**src/rtl/reaction_pkg.sv**
```systemverilog
// -----------------------------------------------------------------------------
// reaction_pkg
// Shared definitions for the reaction-timer score path: the sequencer state
// encoding and the fixed register-file addresses.
//   REG_COUNT      : register holding the number of recorded runs
//   REG_BEST       : register holding the best (lowest non-zero) time
//   REG_FIRST_SLOT : first rotating score slot
//   SCORE_W        : default data width of the register file
// -----------------------------------------------------------------------------
package reaction_pkg;

    typedef enum logic [1:0] {
        IDLE    = 2'd0,
        W_SCORE = 2'd1,
        W_COUNT = 2'd2,
        W_BEST  = 2'd3
    } state_t;

    localparam logic [2:0] REG_COUNT      = 3'd0;
    localparam logic [2:0] REG_BEST       = 3'd7;
    localparam logic [2:0] REG_FIRST_SLOT = 3'd1;
    localparam int         SCORE_W        = 13;

endpackage

```
**src/rtl/wrap_counter.sv**
```systemverilog
// -----------------------------------------------------------------------------
// wrap_counter
// 3-bit up counter that runs start..wrap and then returns to start.
// A synchronous clear also loads start, so the counter never holds a value
// outside its programmed range.
// Ports:
//   clk   in  1  rising-edge clock
//   clr_n in  1  synchronous active-low clear (loads start)
//   en    in  1  advance by one this cycle
//   start in  3  first value of the range
//   wrap  in  3  last value of the range
//   count out 3  current value
// -----------------------------------------------------------------------------
module wrap_counter (
    input  logic       clk,
    input  logic       clr_n,
    input  logic       en,
    input  logic [2:0] start,
    input  logic [2:0] wrap,
    output logic [2:0] count
);

    // >= rather than == so a value past wrap (e.g. wrap lowered at run time)
    // still returns to start instead of running through 7 and 0.
    always_ff @(posedge clk) begin
        if (!clr_n) begin
            count <= start;
        end else if (en) begin
            count <= (count >= wrap) ? start : count + 3'd1;
        end
    end

endmodule

```
**src/rtl/score_bank_sequencer.sv**
```systemverilog
// -----------------------------------------------------------------------------
// score_bank_sequencer
// Sequences every write into the 8 x W score register file and chooses the
// address of its display read port.  Each accepted reaction time produces up
// to three one-cycle writes: the score into a rotating slot (1..NSLOTS), the
// incremented run count into reg0, and, when it improves on the record, the
// score into reg7.  Between runs the display address steps through the slots
// and then the best-time register.
// Ports:
//   Clock       in   1  system clock, all flops on the rising edge
//   CLRN        in   1  synchronous active-low reset
//   score_valid in   1  pulse: score_in holds a finished reaction time
//   score_in    in   W  reaction time in ms, taken only while ready=1
//   view_next   in   1  pulse: advance the displayed slot
//   DATAP       in   W  register-file port P (reads reg0, the run count)
//   WR          out  1  register-file write enable (registered)
//   WA          out  3  register-file write address (registered)
//   LD_DATA     out  W  register-file write data (registered)
//   RQ          out  3  register-file read address Q for the displays
//   ready       out  1  a new score may be offered
//   dropped     out  1  pulse: a score arrived while busy and was discarded
//   best        out  W  copy of reg7, 0 when no run has been recorded
// -----------------------------------------------------------------------------
module score_bank_sequencer
    import reaction_pkg::*;
#(
    parameter int NSLOTS = 4,
    parameter int W      = SCORE_W
) (
    input  logic         Clock,
    input  logic         CLRN,
    input  logic         score_valid,
    input  logic [W-1:0] score_in,
    input  logic         view_next,
    input  logic [W-1:0] DATAP,
    output logic         WR,
    output logic [2:0]   WA,
    output logic [W-1:0] LD_DATA,
    output logic [2:0]   RQ,
    output logic         ready,
    output logic         dropped,
    output logic [W-1:0] best
);

    localparam logic [2:0]   LAST_SLOT      = 3'(NSLOTS);
    // The view counter runs one step past the last slot; that extra code is
    // shown as the best-time register.
    localparam logic [2:0]   VIEW_BEST_CODE = 3'(NSLOTS + 1);
    localparam logic [W-1:0] COUNT_MAX      = '1;

    state_t       state;
    state_t       state_d;
    logic [W-1:0] s_reg;
    logic [2:0]   slot_ptr;
    logic [2:0]   view_cnt;
    logic [2:0]   view_ptr;
    logic [2:0]   rq_hold;
    logic [W-1:0] count_inc;
    logic         new_best;
    logic         wr_d;
    logic [2:0]   wa_d;
    logic [W-1:0] ld_d;

    // -------------------------------------------------------------------------
    // Slot and view pointers
    // -------------------------------------------------------------------------
    wrap_counter u_slot_ptr (
        .clk   (Clock),
        .clr_n (CLRN),
        .en    (state == W_SCORE),
        .start (REG_FIRST_SLOT),
        .wrap  (LAST_SLOT),
        .count (slot_ptr)
    );

    wrap_counter u_view_ptr (
        .clk   (Clock),
        .clr_n (CLRN),
        .en    (view_next),
        .start (REG_FIRST_SLOT),
        .wrap  (VIEW_BEST_CODE),
        .count (view_cnt)
    );

    assign view_ptr = (view_cnt == VIEW_BEST_CODE) ? REG_BEST : view_cnt;

    // -------------------------------------------------------------------------
    // Datapath helpers
    // -------------------------------------------------------------------------
    // The run count sticks at full scale instead of wrapping back to zero.
    assign count_inc = (DATAP == COUNT_MAX) ? COUNT_MAX : DATAP + 1'b1;

    // Zero means "empty", so a zero score can never become the record, and a
    // tie does not rewrite reg7.
    assign new_best  = (s_reg != '0) && ((best == '0) || (s_reg < best));

    assign ready = (state == IDLE);

    // While busy the displays keep the address captured in the last idle
    // cycle, so they never show a slot in the middle of being rewritten.
    assign RQ = ready ? view_ptr : rq_hold;

    // -------------------------------------------------------------------------
    // FSM state register
    // -------------------------------------------------------------------------
    // NOTE: clocked state uses non-blocking assignments so every flop samples
    // the pre-edge values; blocking here would create order-dependent races.
    always_ff @(posedge Clock) begin
        if (!CLRN) begin
            state <= IDLE;
        end else begin
            state <= state_d;
        end
    end

    // -------------------------------------------------------------------------
    // Next state and next write-port values.  The write port is registered, so
    // the values computed here describe the state being entered.
    // -------------------------------------------------------------------------
    always_comb begin
        // NOTE: every output gets a default before the case so no path leaves
        // a value unassigned, which would infer a latch.
        state_d = state;
        wr_d    = 1'b0;
        wa_d    = REG_COUNT;
        ld_d    = '0;

        case (state)
            IDLE: begin
                if (score_valid) begin
                    state_d = W_SCORE;
                    wr_d    = 1'b1;
                    wa_d    = slot_ptr;
                    ld_d    = score_in;
                end
            end
            W_SCORE: begin
                state_d = W_COUNT;
                wr_d    = 1'b1;
                wa_d    = REG_COUNT;
                ld_d    = count_inc;
            end
            W_COUNT: begin
                state_d = W_BEST;
                if (new_best) begin
                    wr_d = 1'b1;
                    wa_d = REG_BEST;
                    ld_d = s_reg;
                end
            end
            W_BEST: begin
                state_d = IDLE;
            end
            default: begin
                state_d = IDLE;
            end
        endcase
    end

    // -------------------------------------------------------------------------
    // Registered outputs and datapath
    // -------------------------------------------------------------------------
    always_ff @(posedge Clock) begin
        if (!CLRN) begin
            WR      <= 1'b0;
            WA      <= REG_COUNT;
            LD_DATA <= '0;
            s_reg   <= '0;
            best    <= '0;
            rq_hold <= REG_FIRST_SLOT;
            dropped <= 1'b0;
        end else begin
            WR      <= wr_d;
            WA      <= wa_d;
            LD_DATA <= ld_d;
            dropped <= score_valid && (state != IDLE);

            if (state == IDLE && score_valid) begin
                s_reg <= score_in;
            end

            // best follows reg7: it changes on the same edge the write lands.
            if (state == W_BEST && WR) begin
                best <= LD_DATA;
            end

            if (state == IDLE) begin
                rq_hold <= view_ptr;
            end
        end
    end

endmodule

```
**config.mk**
```make
export PLATFORM = asap7
export DESIGN_NAME = score_bank_sequencer
export DESIGN_NICKNAME = d
export VERILOG_FILES = /design/src/rtl/reaction_pkg.sv /design/src/rtl/wrap_counter.sv /design/src/rtl/score_bank_sequencer.sv
export SDC_FILE = /design/constraint.sdc
export NUM_CORES = 1
export LEC_CHECK = 0
export ABC_AREA = 1
export CORE_ASPECT_RATIO = 1.25
export CORE_MARGIN = 1.2
export CORE_UTILIZATION = 26
export CORNER = TC
export CTS_CLUSTER_DIAMETER = 8
export CTS_CLUSTER_SIZE = 8
export DETAILED_ROUTE_END_ITERATION = 8
export DONT_BUFFER_PORTS = 1
export GPL_ROUTABILITY_DRIVEN = 0
export SETUP_SLACK_MARGIN = 15.0
export SYNTH_ARGS = -nofsm -noshare
export SYNTH_HDL_FRONTEND = slang
export SYNTH_HIERARCHICAL = 1
export SYNTH_MINIMUM_KEEP_SIZE = 0
export SYNTH_SLANG_ARGS = --single-unit
```
**constraint.sdc**
```tcl
# times in ps, capacitances in fF
create_clock -name Clock -period 360 [get_ports Clock]
set_input_delay 0 -clock Clock [delete_from_list [all_inputs] [get_ports Clock]]
set_output_delay 0 -clock Clock [all_outputs]
set_load 0.5 [all_outputs]
```
# Word-level counts from Yosys, hierarchy flattened
# Index checks and enable logic that the tools add are counted.
# Widths: inputs -> output; s select.
# word_totals
reg_bits,55
out_inout_bits,35
wordCells,47
# classes
order_cmp,3
n_mux,16
n_eq_ne,6
n_reduce_logical,9
add_sub_neg,3
# op_table
cell,count
$mux 13,3
$pmux 13 s3,1
$mux 3,6
$add 13x1->13 const B,1
$eq 13x13->1 const B,1
$logic_not 13->1,1
$lt 13x13->1,1
$reduce_bool 13->1,1
$pmux 2 s4,1
$add 3x1->3 const B,2
$ge 3x3->1 const B,2
$pmux 3 s2,1
$eq 2x2->1 const B,2
$logic_and 1x1->1,4
$eq 3x3->1 const B,1
$pmux 1 s3,1
$eq 2x1->1 const B,1
$logic_not 2->1,1
$mux 1,2
$mux 2,1
$ne 2x2->1 const B,1
$reduce_bool 2->1,1
$logic_or 1x1->1,1

# Logic depth before layout (Yosys ltp)
# Gate-level depths: netlist of the first run.
# logic_depth
depth_word,5
depth_mapped,11
depth_no_buf,10

# Modules after synthesis
# The synthesis of the first run kept the hierarchy.
# modules_own_cells
module,cells_each,area_each_um2,instances
score_bank_sequencer,359,43.755,1
wrap_counter,37,3.820,2

# Worst setup path before layout of the first run
# Ideal clock, no wire load.
# synth_timing
path_type,register to register
from,reg s_reg[11]
to,reg LD_DATA[11]
path_stages_with_launch,10
path_buffers,1
required_time_ps,338.5
setup_slack_ps,81.4
synth_period_minus_slack_ps,278.6
arrival_time_ps,257.1
path_cell_list,DFFHQNx1 > XNOR2x2 > NAND2x2 > NOR2x1 > AOI21x1 > OAI21x1 > AOI21x1 > BUFx12f > NAND2x2 > AOI21x1
# synth_between
elab_chain_len,5
# synth_lines
element,line,rtl
start: declaration,score_bank_sequencer.sv:53,logic [W-1:0] s_reg;
start signal: assignment,score_bank_sequencer.sv:179,s_reg <= score_in;
$lt 13x13->1,score_bank_sequencer.sv:95,assign new_best = (s_reg != '0) && ((best == '0) || (s_reg < best));
$logic_or 1x1->1,score_bank_sequencer.sv:95,
$logic_and 1x1->1,score_bank_sequencer.sv:95,
$mux 13 *,score_bank_sequencer.sv:145,if (new_best) begin
$pmux 13 s3 *,score_bank_sequencer.sv:128,case (state)
end signal: assignment,score_bank_sequencer.sv:175,LD_DATA <= ld_d;
end: declaration,score_bank_sequencer.sv:38,"output logic [W-1:0] LD_DATA,"
# Every way passes the cells marked *; elsewhere a longest branch is shown, timed or not.
# A chain may end at the register's enable or synchronous reset.

# Final worst setup path of the first run
# layout_timing
from,reg s_reg[7]
to,reg LD_DATA[10]
# layout_between
elab_chain_len,5
# layout_lines
element,line
$lt 13x13->1,score_bank_sequencer.sv:95
$logic_or 1x1->1,score_bank_sequencer.sv:95
$logic_and 1x1->1 *,score_bank_sequencer.sv:95
$mux 13 *,score_bank_sequencer.sv:145
$pmux 13 s3 *,score_bank_sequencer.sv:128
# Marks and branches as above.

==> impl_metrics.csv, run 1 <==
group,metric,value,unit
setup_path,crit_required,412,ps
power,worst_ir_drop_vdd,2.00,mV
route,first_pass_iters,2,
route,remaining_drc_errors,0,
route,wl_per_cell,1.66,microns
final_layout,layout_common_cells,"BUFx2 (87), INVx1 (65), NAND2x1 (64), DFFHQNx1 (55), NOR2x1 (40)",
floorplan,dieArea,271,sq um
power,power.density,7530,mW/mm^2
placed_design,pre_cts_ws,80.8,ps
floorplan,core_area,193,sq um
floorplan,io_pins,65,
sta,hold_slack,1.10,ps
clocking,cts-root-buf,"BUFx4",
yosys,synth_area_leader_cell,"DFFHQNx1",
outcome,outcome,"finished, final reports clean",
final_layout,area_growth,18.5,%
yosys,synthSimpleGateAreaFrac,0.302,
yosys,synth-xor-area-share,0.0445,
clocking,clock_sinks,55,
yosys,post_synth_num_cell_types,34,
power,power.static_leakage,0.0505,uW
setup_path,crit_fanout,7,
yosys,synth_top_area_share,0.312,
final_layout,layoutNonFillerInstCount,638,
yosys,synthAdderAreaFrac,0,
flow_run,maxCapViolCount,0,
final_layout,multi_input_area,29.6,sq um
sta,fin_crit_sh,0.844,
route,via_per_inst,5.52,
floorplan,core.rowCount,57,
sta,tightestPinTransition,185,ps
setup_path,crit_type,"reg2reg",
yosys,seq_area_frac_synth,0.312,
route,drt_iter0_markers,48,
sta,setup_viol,0,
sta,fmax,3290,MHz
sta,fin_crit,304,ps
sta,report.final.slew_viol_count,0,
final_layout,post_route_cells_drive_above_1_share,0.340,
final_layout,nets,554,
setup_path,cp-start-kind,"register",
yosys,synth_comb_area_leader,"simple AND/OR/NAND/NOR gates",
yosys,synth_compound_area_frac,0.229,
sta,hold_viol_final,0,
clocking,cts_tree,"built",
clocking,clk_pin_slew,30,ps
clocking,worstSkewPairLatency,59,ps
route,dr_total_vias,3523,
yosys,postSynthCellCount,433,
clocking,cts-htree-levels,2,
floorplan,start_util,0.267,
global_route,grt_pass1_wl,1.72,mm
sta,slew_headroom,0.421,
sta,fin_tns_setup,0,ps
placed_design,hpwl,874,microns
placed_design,dp_cells,544,
clocking,cts_buffer_depth,2,
global_route,grtUsageTotal,0.0493,
yosys,synth_area_per_cell,0.119,sq um
sta,worst_slack,56.1,ps
global_route,overflow,0,
sta,fin_skew,4.04,ps
min_path,hold_class,"in2reg",
final_layout,final_common_cell,"BUFx2",
sta,rsz0062_at_grt,"false",
floorplan,die_x,15.0,microns
floorplan,die_h,18.1,microns
placed_design,place.port_buffers,0,
clocking,cts_buffers,5,
global_route,grt_max_degree,36,
setup_path,rrSetupSlack,56,ps
route,ant_nets,0,
final_layout,nFillCells,905,
route,routed_wl,1.06,mm
clocking,cts_resized,0,
yosys,yosysWarnings,34,
final_layout,ff_latch_area,16.0,sq um
yosys,ys_top_cells_by_area,"DFFHQNx1 (31%), NAND2x1 (11%), AOI21x1 (8.6%), NOR2x1 (6.8%), INVx1 (5.5%)",
global_route,grt_pass1_vias,3585,
yosys,ys_seq_elements,55,
final_layout,num_antenna_cells,0,
setup_path,cp-end-kind,"register",
setup_path,crit_arrival,356,ps
yosys,syn_area,51.4,sq um
worst paths after layout:
check,startpoint,end,depth (start not counted)
worst max-delay path,s_reg[7]$_SDFFE_PN0P_,LD_DATA[10]$_SDFF_PN0_,10
worst min-delay path,score_valid,dropped$_SDFF_PN0_,2
worst max register to register,s_reg[7]$_SDFFE_PN0P_,LD_DATA[10]$_SDFF_PN0_,10
worst min register to register,u_slot_ptr/count[1]$_DFFE_PP_,u_slot_ptr/count[1]$_DFFE_PP_,1
worst max-delay path: stages, from the launching register on:
cell and delay, ps:
DFFHQNx1 77, XNOR2x2 49, NAND3x1 18, NOR2x1 16, NAND2x1 13, OAI21x1 12
AOI21x1 18, BUFx3 37, NAND2x1 16, AOI21x1 12, BUFx2 24
Yosys cell counts:
library cell	instances
OA21x2	16
AO22x1	2
INVx5	1
AOI21x1	38
BUFx2	15
INVx1	65
NOR2x1	40
AND4x1	2
XOR2x2	7
BUFx3	2
TIELOx1	1
AOI22x1	5
AND3x1	16
INVx2	11
NOR3x2	1
DFFHQNx1	55
OA211x2	14
BUFx6f	1
OR3x1	2
AO221x1	1
XNOR2x2	4
TIEHIx1	1
AO21x1	7
OR4x1	4
NAND3x1	6
NAND2x2	12
INVx3	1
NOR2x2	3
BUFx4f	3
XNOR2x1	3
AND2x2	9
NAND2x1	64
OAI21x1	20
BUFx12f	1
where the power goes:
group          switching, uW  internal [uW]
Combinational           77.8           65.2
Sequential              16.7            201
Clock                   55.9           42.1
Total                    150            308
stage by stage:
step / util / power, uW / area [sq um]
2_1_floorplan: - / 340 / 52.0
3_3_place_gp: 0.279 / 344 / 53.7
3_5_place_dp: 0.279 / 346 / 53.7
4_1_cts: 0.316 / 462 / 60.9
5_1_grt: 0.316 / 475 / 60.9
6_report: 0.316 / 459 / 60.9
per-layer routing:
metal / global-route usage / wire length, microns
M7: 0 / 0
M6: 0 / 0
M5: 0.0198 / 58
M4: 0.0196 / 84
M3: 0.103 / 512
M2: 0.0979 / 401
cell type report:
| class | instances | area share |
|---|---|---|
| Sequential cell | 55 | 0.263 |
| Tie cell | 16 | 0.0115 |
| Multi-Input combinational cell | 276 | 0.486 |
| Inverter | 78 | 0.0601 |
| Tap cell | 114 | 0.0546 |
| Timing Repair Buffer | 92 | 0.111 |
| Clock buffer | 7 | 0.0136 |
cells by family after synthesis:
kind of cell	Yosys count
AOI/OAI and AO/OA	103
xor gates and xnor gates	14
buffers and inverters	100
DFF	55
other	2
and+or+nand+nor	159
repair_timing:
action                                 in CTS  in global routing
hold buffers                               87                  0
setup buffers                               0                  0
endpoints found under the hold margin      54                  0
setup endpoints to repair                   0                  0
Note: power is estimated with default switching activity, not from simulation.
==> run 2, diff against run 1 <==
--- a/config.mk
+++ b/config.mk
@@ -5,7 +5,7 @@
 export SDC_FILE = /design/constraint.sdc
 export NUM_CORES = 1
 export LEC_CHECK = 0
-export ABC_AREA = 1
+export ABC_AREA = 0
 export CORE_ASPECT_RATIO = 1.25
 export CORE_MARGIN = 1.2
 export CORE_UTILIZATION = 26
==> constraint.sdc (replaced) <==
# times in ps, capacitances in fF
create_clock -name Clock -period 280 [get_ports Clock]
set_input_delay 0 -clock Clock [delete_from_list [all_inputs] [get_ports Clock]]
set_output_delay 0 -clock Clock [all_outputs]
set_load 0.5 [all_outputs]
==> impl_metrics.csv, run 2 <==
group,metric,value,unit
sta,report.final.slew_viol_count,0,
clocking,cts_tree,"built",
sta,fin_tns_setup,0,ps
sta,rsz0062_at_grt,"true",
global_route,overflow,0,
final_layout,nets,511,
yosys,synth_comb_area_leader,"compound AO/OA/AOI/OAI gates",
min_path,holdPathStages,4,
route,first_pass_iters,4,
route,wl_per_cell,2.03,microns
yosys,synth_flop_cell,"DFFHQNx1",
power,power.density,10700,mW/mm^2
min_path,worst_hold_startpoint,"score_in[10]",
route,dr_total_vias,3814,
sta,tightestPinTransition,180,ps
setup_path,critPathSlowestCell,"DFFHQNx1",
clocking,cts_buffer_depth,2,
route,ant_nets,0,
placed_design,pre_cts_ws,1.83,ps
sta,fin_skew,5.50,ps
final_layout,area_growth,26.0,%
global_route,grt_pass1_vias,3620,
setup_path,crit_path_cell_trace,"AND4x1 > AND4x1 > AND4x2 > OR5x1 > AO21x2 > AO32x1",
min_path,hold_end,"s_reg[10]$_SDFFE_PN0P_",
yosys,post_synth_num_cell_types,35,
final_layout,final_common_cell,"BUFx2",
yosys,synth_commonest_cells,"INVx1 (61), DFFHQNx1 (55), OA211x2 (37), AO21x1 (28), NAND2x1 (25)",
yosys,seq_area_frac_synth,0.354,
setup_path,crit_arrival,325,ps
setup_path,critPathTopFamily,"simple AND/OR/NAND/NOR gates",
power,power.static_leakage,0.0507,uW
sta,slew_headroom,0.437,
sta,hold_slack,-0.640,ps
floorplan,core.rowCount,54,
setup_path,cp-end-kind,"register",
yosys,ys_seq_elements,55,
yosys,postSynthCellCount,373,
setup_path,crit_top_cell,"AND4x1",
placed_design,hpwl,872,microns
setup_path,cp-start-kind,"register",
sta,worst_slack,3.85,ps
clocking,cts_buffers,5,
placed_design,place.port_buffers,0,
floorplan,io_pins,65,
outcome,failed_checks,"hold timing",
setup_path,crit_type,"reg2reg",
setup_path,worstRegToRegCells,6,
yosys,synth_area_leader_cell,"DFFHQNx1",
setup_path,cpPeakStageDelay,61,ps
yosys,synth_compound_area_frac,0.300,
sta,setup_viol,0,
yosys,ys_top_cells_by_area,"DFFHQNx1 (35%), OA211x2 (9.5%), INVx1 (5.9%), AO21x1 (5.4%), NAND2x1 (4.8%)",
floorplan,dieArea,244,sq um
route,wl_m2,412,microns
global_route,grt_max_degree,48,
yosys,synthAdderAreaFrac,0.00289,
yosys,synth_top_area_share,0.354,
sta,fin_crit,276,ps
route,via_per_inst,6.46,
clocking,clk_pin_slew,34,ps
final_layout,utilization,0.334,
clocking,cts-root-buf,"BUFx4",
floorplan,die_h,17.2,microns
setup_path,crit_required,329,ps
flow_run,maxCapViolCount,0,
yosys,syn_area,45.3,sq um
yosys,post-synth-top-count-cell,"INVx1",
yosys,synthSimpleGateAreaFrac,0.206,
global_route,grtUsageTotal,0.0596,
final_layout,post_route_cells_drive_above_1_share,0.444,
power,worst_ir_drop_vdd,2.48,mV
floorplan,start_util,0.265,
sta,fmax,3620,MHz
sta,hold_viol_final,1,
clocking,clock_sinks,55,
floorplan,die_x,14.2,microns
setup_path,worst-path-buf-inv,0,
route,dr_wl_m4,127,microns
outcome,outcome,"complete, but fails checks",
yosys,yosysWarnings,34,
route,routed_wl,1.20,mm
setup_path,worstReg2RegEnd,"WA[1]$_SDFF_PN0_",
yosys,synth-xor-area-share,0.0424,
route,drt_iter0_markers,72,
route,remaining_drc_errors,0,
yosys,ys_async_sr_fraction,0,
floorplan,core_area,171,sq um
final_layout,layout_common_cells,"BUFx2 (72), INVx1 (60), DFFHQNx1 (55), OA211x2 (37), AO21x1 (28)",
setup_path,crit_fanout,5,
final_layout,num_antenna_cells,0,
setup_path,rrSetupSlack,4,ps
clocking,worstSkewPairLatency,63,ps
yosys,synth_area_per_cell,0.122,sq um
route,wl_m3,612,microns
setup_path,reg2reg_from,"best[11]$_SDFFE_PN0P_",
min_path,hold_class,"in2reg",
sta,fin_crit_sh,0.986,
global_route,grt_pass1_wl,1.83,mm
clocking,cts-htree-levels,2,
## run 2: changes by cell type after synthesis, sizes merged, moves of 23 or more
cell / before / now
AOI21: 38 / 5
NOR2: 43 / 1
OA211: 14 / 37
AO21: 7 / 36
NAND2: 76 / 25
## run 2: worst register-to-register path, stage by stage (launching register included)
cell	delay (ps)
DFFHQNx1	61
AND4x1	33
AND4x1	31
AND4x2	45
OR5x1	35
AO21x2	31
AO32x1	29
## run 2: kinds of logic (layout without fill, tap and decap cells)
logic type	count (synthesis)	count (layout)
fa+ha+maj	1	1
flops	55	55
simple gates	103	103
buf+inv	80	167
xor+xnor	12	12
compound gates	120	124
other cells	2	20
## run 2: final cells by class
| class | count | area (sq um) |
|---|---|---|
| Fill cell | 853 | 114 |
| Tie cell | 20 | 0.875 |
| Timing Repair Buffer | 96 | 7.41 |
| Multi-Input combinational cell | 240 | 25.7 |
| Sequential cell | 55 | 16.0 |
| Tap cell | 108 | 3.15 |
| Clock buffer | 7 | 1.06 |
| Inverter | 63 | 2.80 |
| Clock inverter | 1 | 0.102 |
## run 2: metrics by stage
stage	power (uW)	hold slack (ps)	cells	area [sq um]
after floorplan	416	1.85	391	46.1
after global placement	430	2.50	504	49.9
after detailed placement	431	2.69	504	49.9
after CTS	612	0.417	587	56.9
after global routing	629	0.0102	590	57.1
final	612	-0.640	590	57.1
## run 2: worst max-delay path by stage
stage / startpoint / to / cells after the start
after global routing: best[11]$_SDFFE_PN0P_ / WA[1]$_SDFF_PN0_ / 6
after global placement: best[7]$_SDFFE_PN0P_ / LD_DATA[9]$_SDFF_PN0_ / 6
after detailed placement: best[11]$_SDFFE_PN0P_ / LD_DATA[8]$_SDFF_PN0_ / 6
after floorplan: best[6]$_SDFFE_PN0P_ / LD_DATA[9]$_SDFF_PN0_ / 7
after CTS: best[3]$_SDFFE_PN0P_ / WA[0]$_SDFF_PN0_ / 6
final: best[11]$_SDFFE_PN0P_ / WA[1]$_SDFF_PN0_ / 6
## run 2: per-layer routing
layer / up-vias / global-route usage / part of all wire
M6: 0 / 0 / 0
M1: 1518 / - / -
M5: 0 / 0.0156 / 0.038
M7: - / 0 / 0
M2: 2023 / 0.113 / 0.34
M3: 223 / 0.129 / 0.51
M4: 50 / 0.0306 / 0.11
## run 2: what timing repair did
| action | in CTS | in global routing |
|---|---|---|
| hold endpoints to repair | 54 | 3 |
| hold buffers | 69 | 3 |
| setup endpoints to repair | 17 | 18 |
| gates cloned | 4 | 0 |
| setup buffers | 2 | 0 |
| gates resized for setup | 2 | 2 |
| pin swaps | 12 | 13 |
## run 2: report_power, final
part	leakage (uW)	internal (uW)	switching (uW)
clock network	0.00158	76.9	81.4
logic	0.0368	92.5	80.5
registers	0.0123	262	18.4
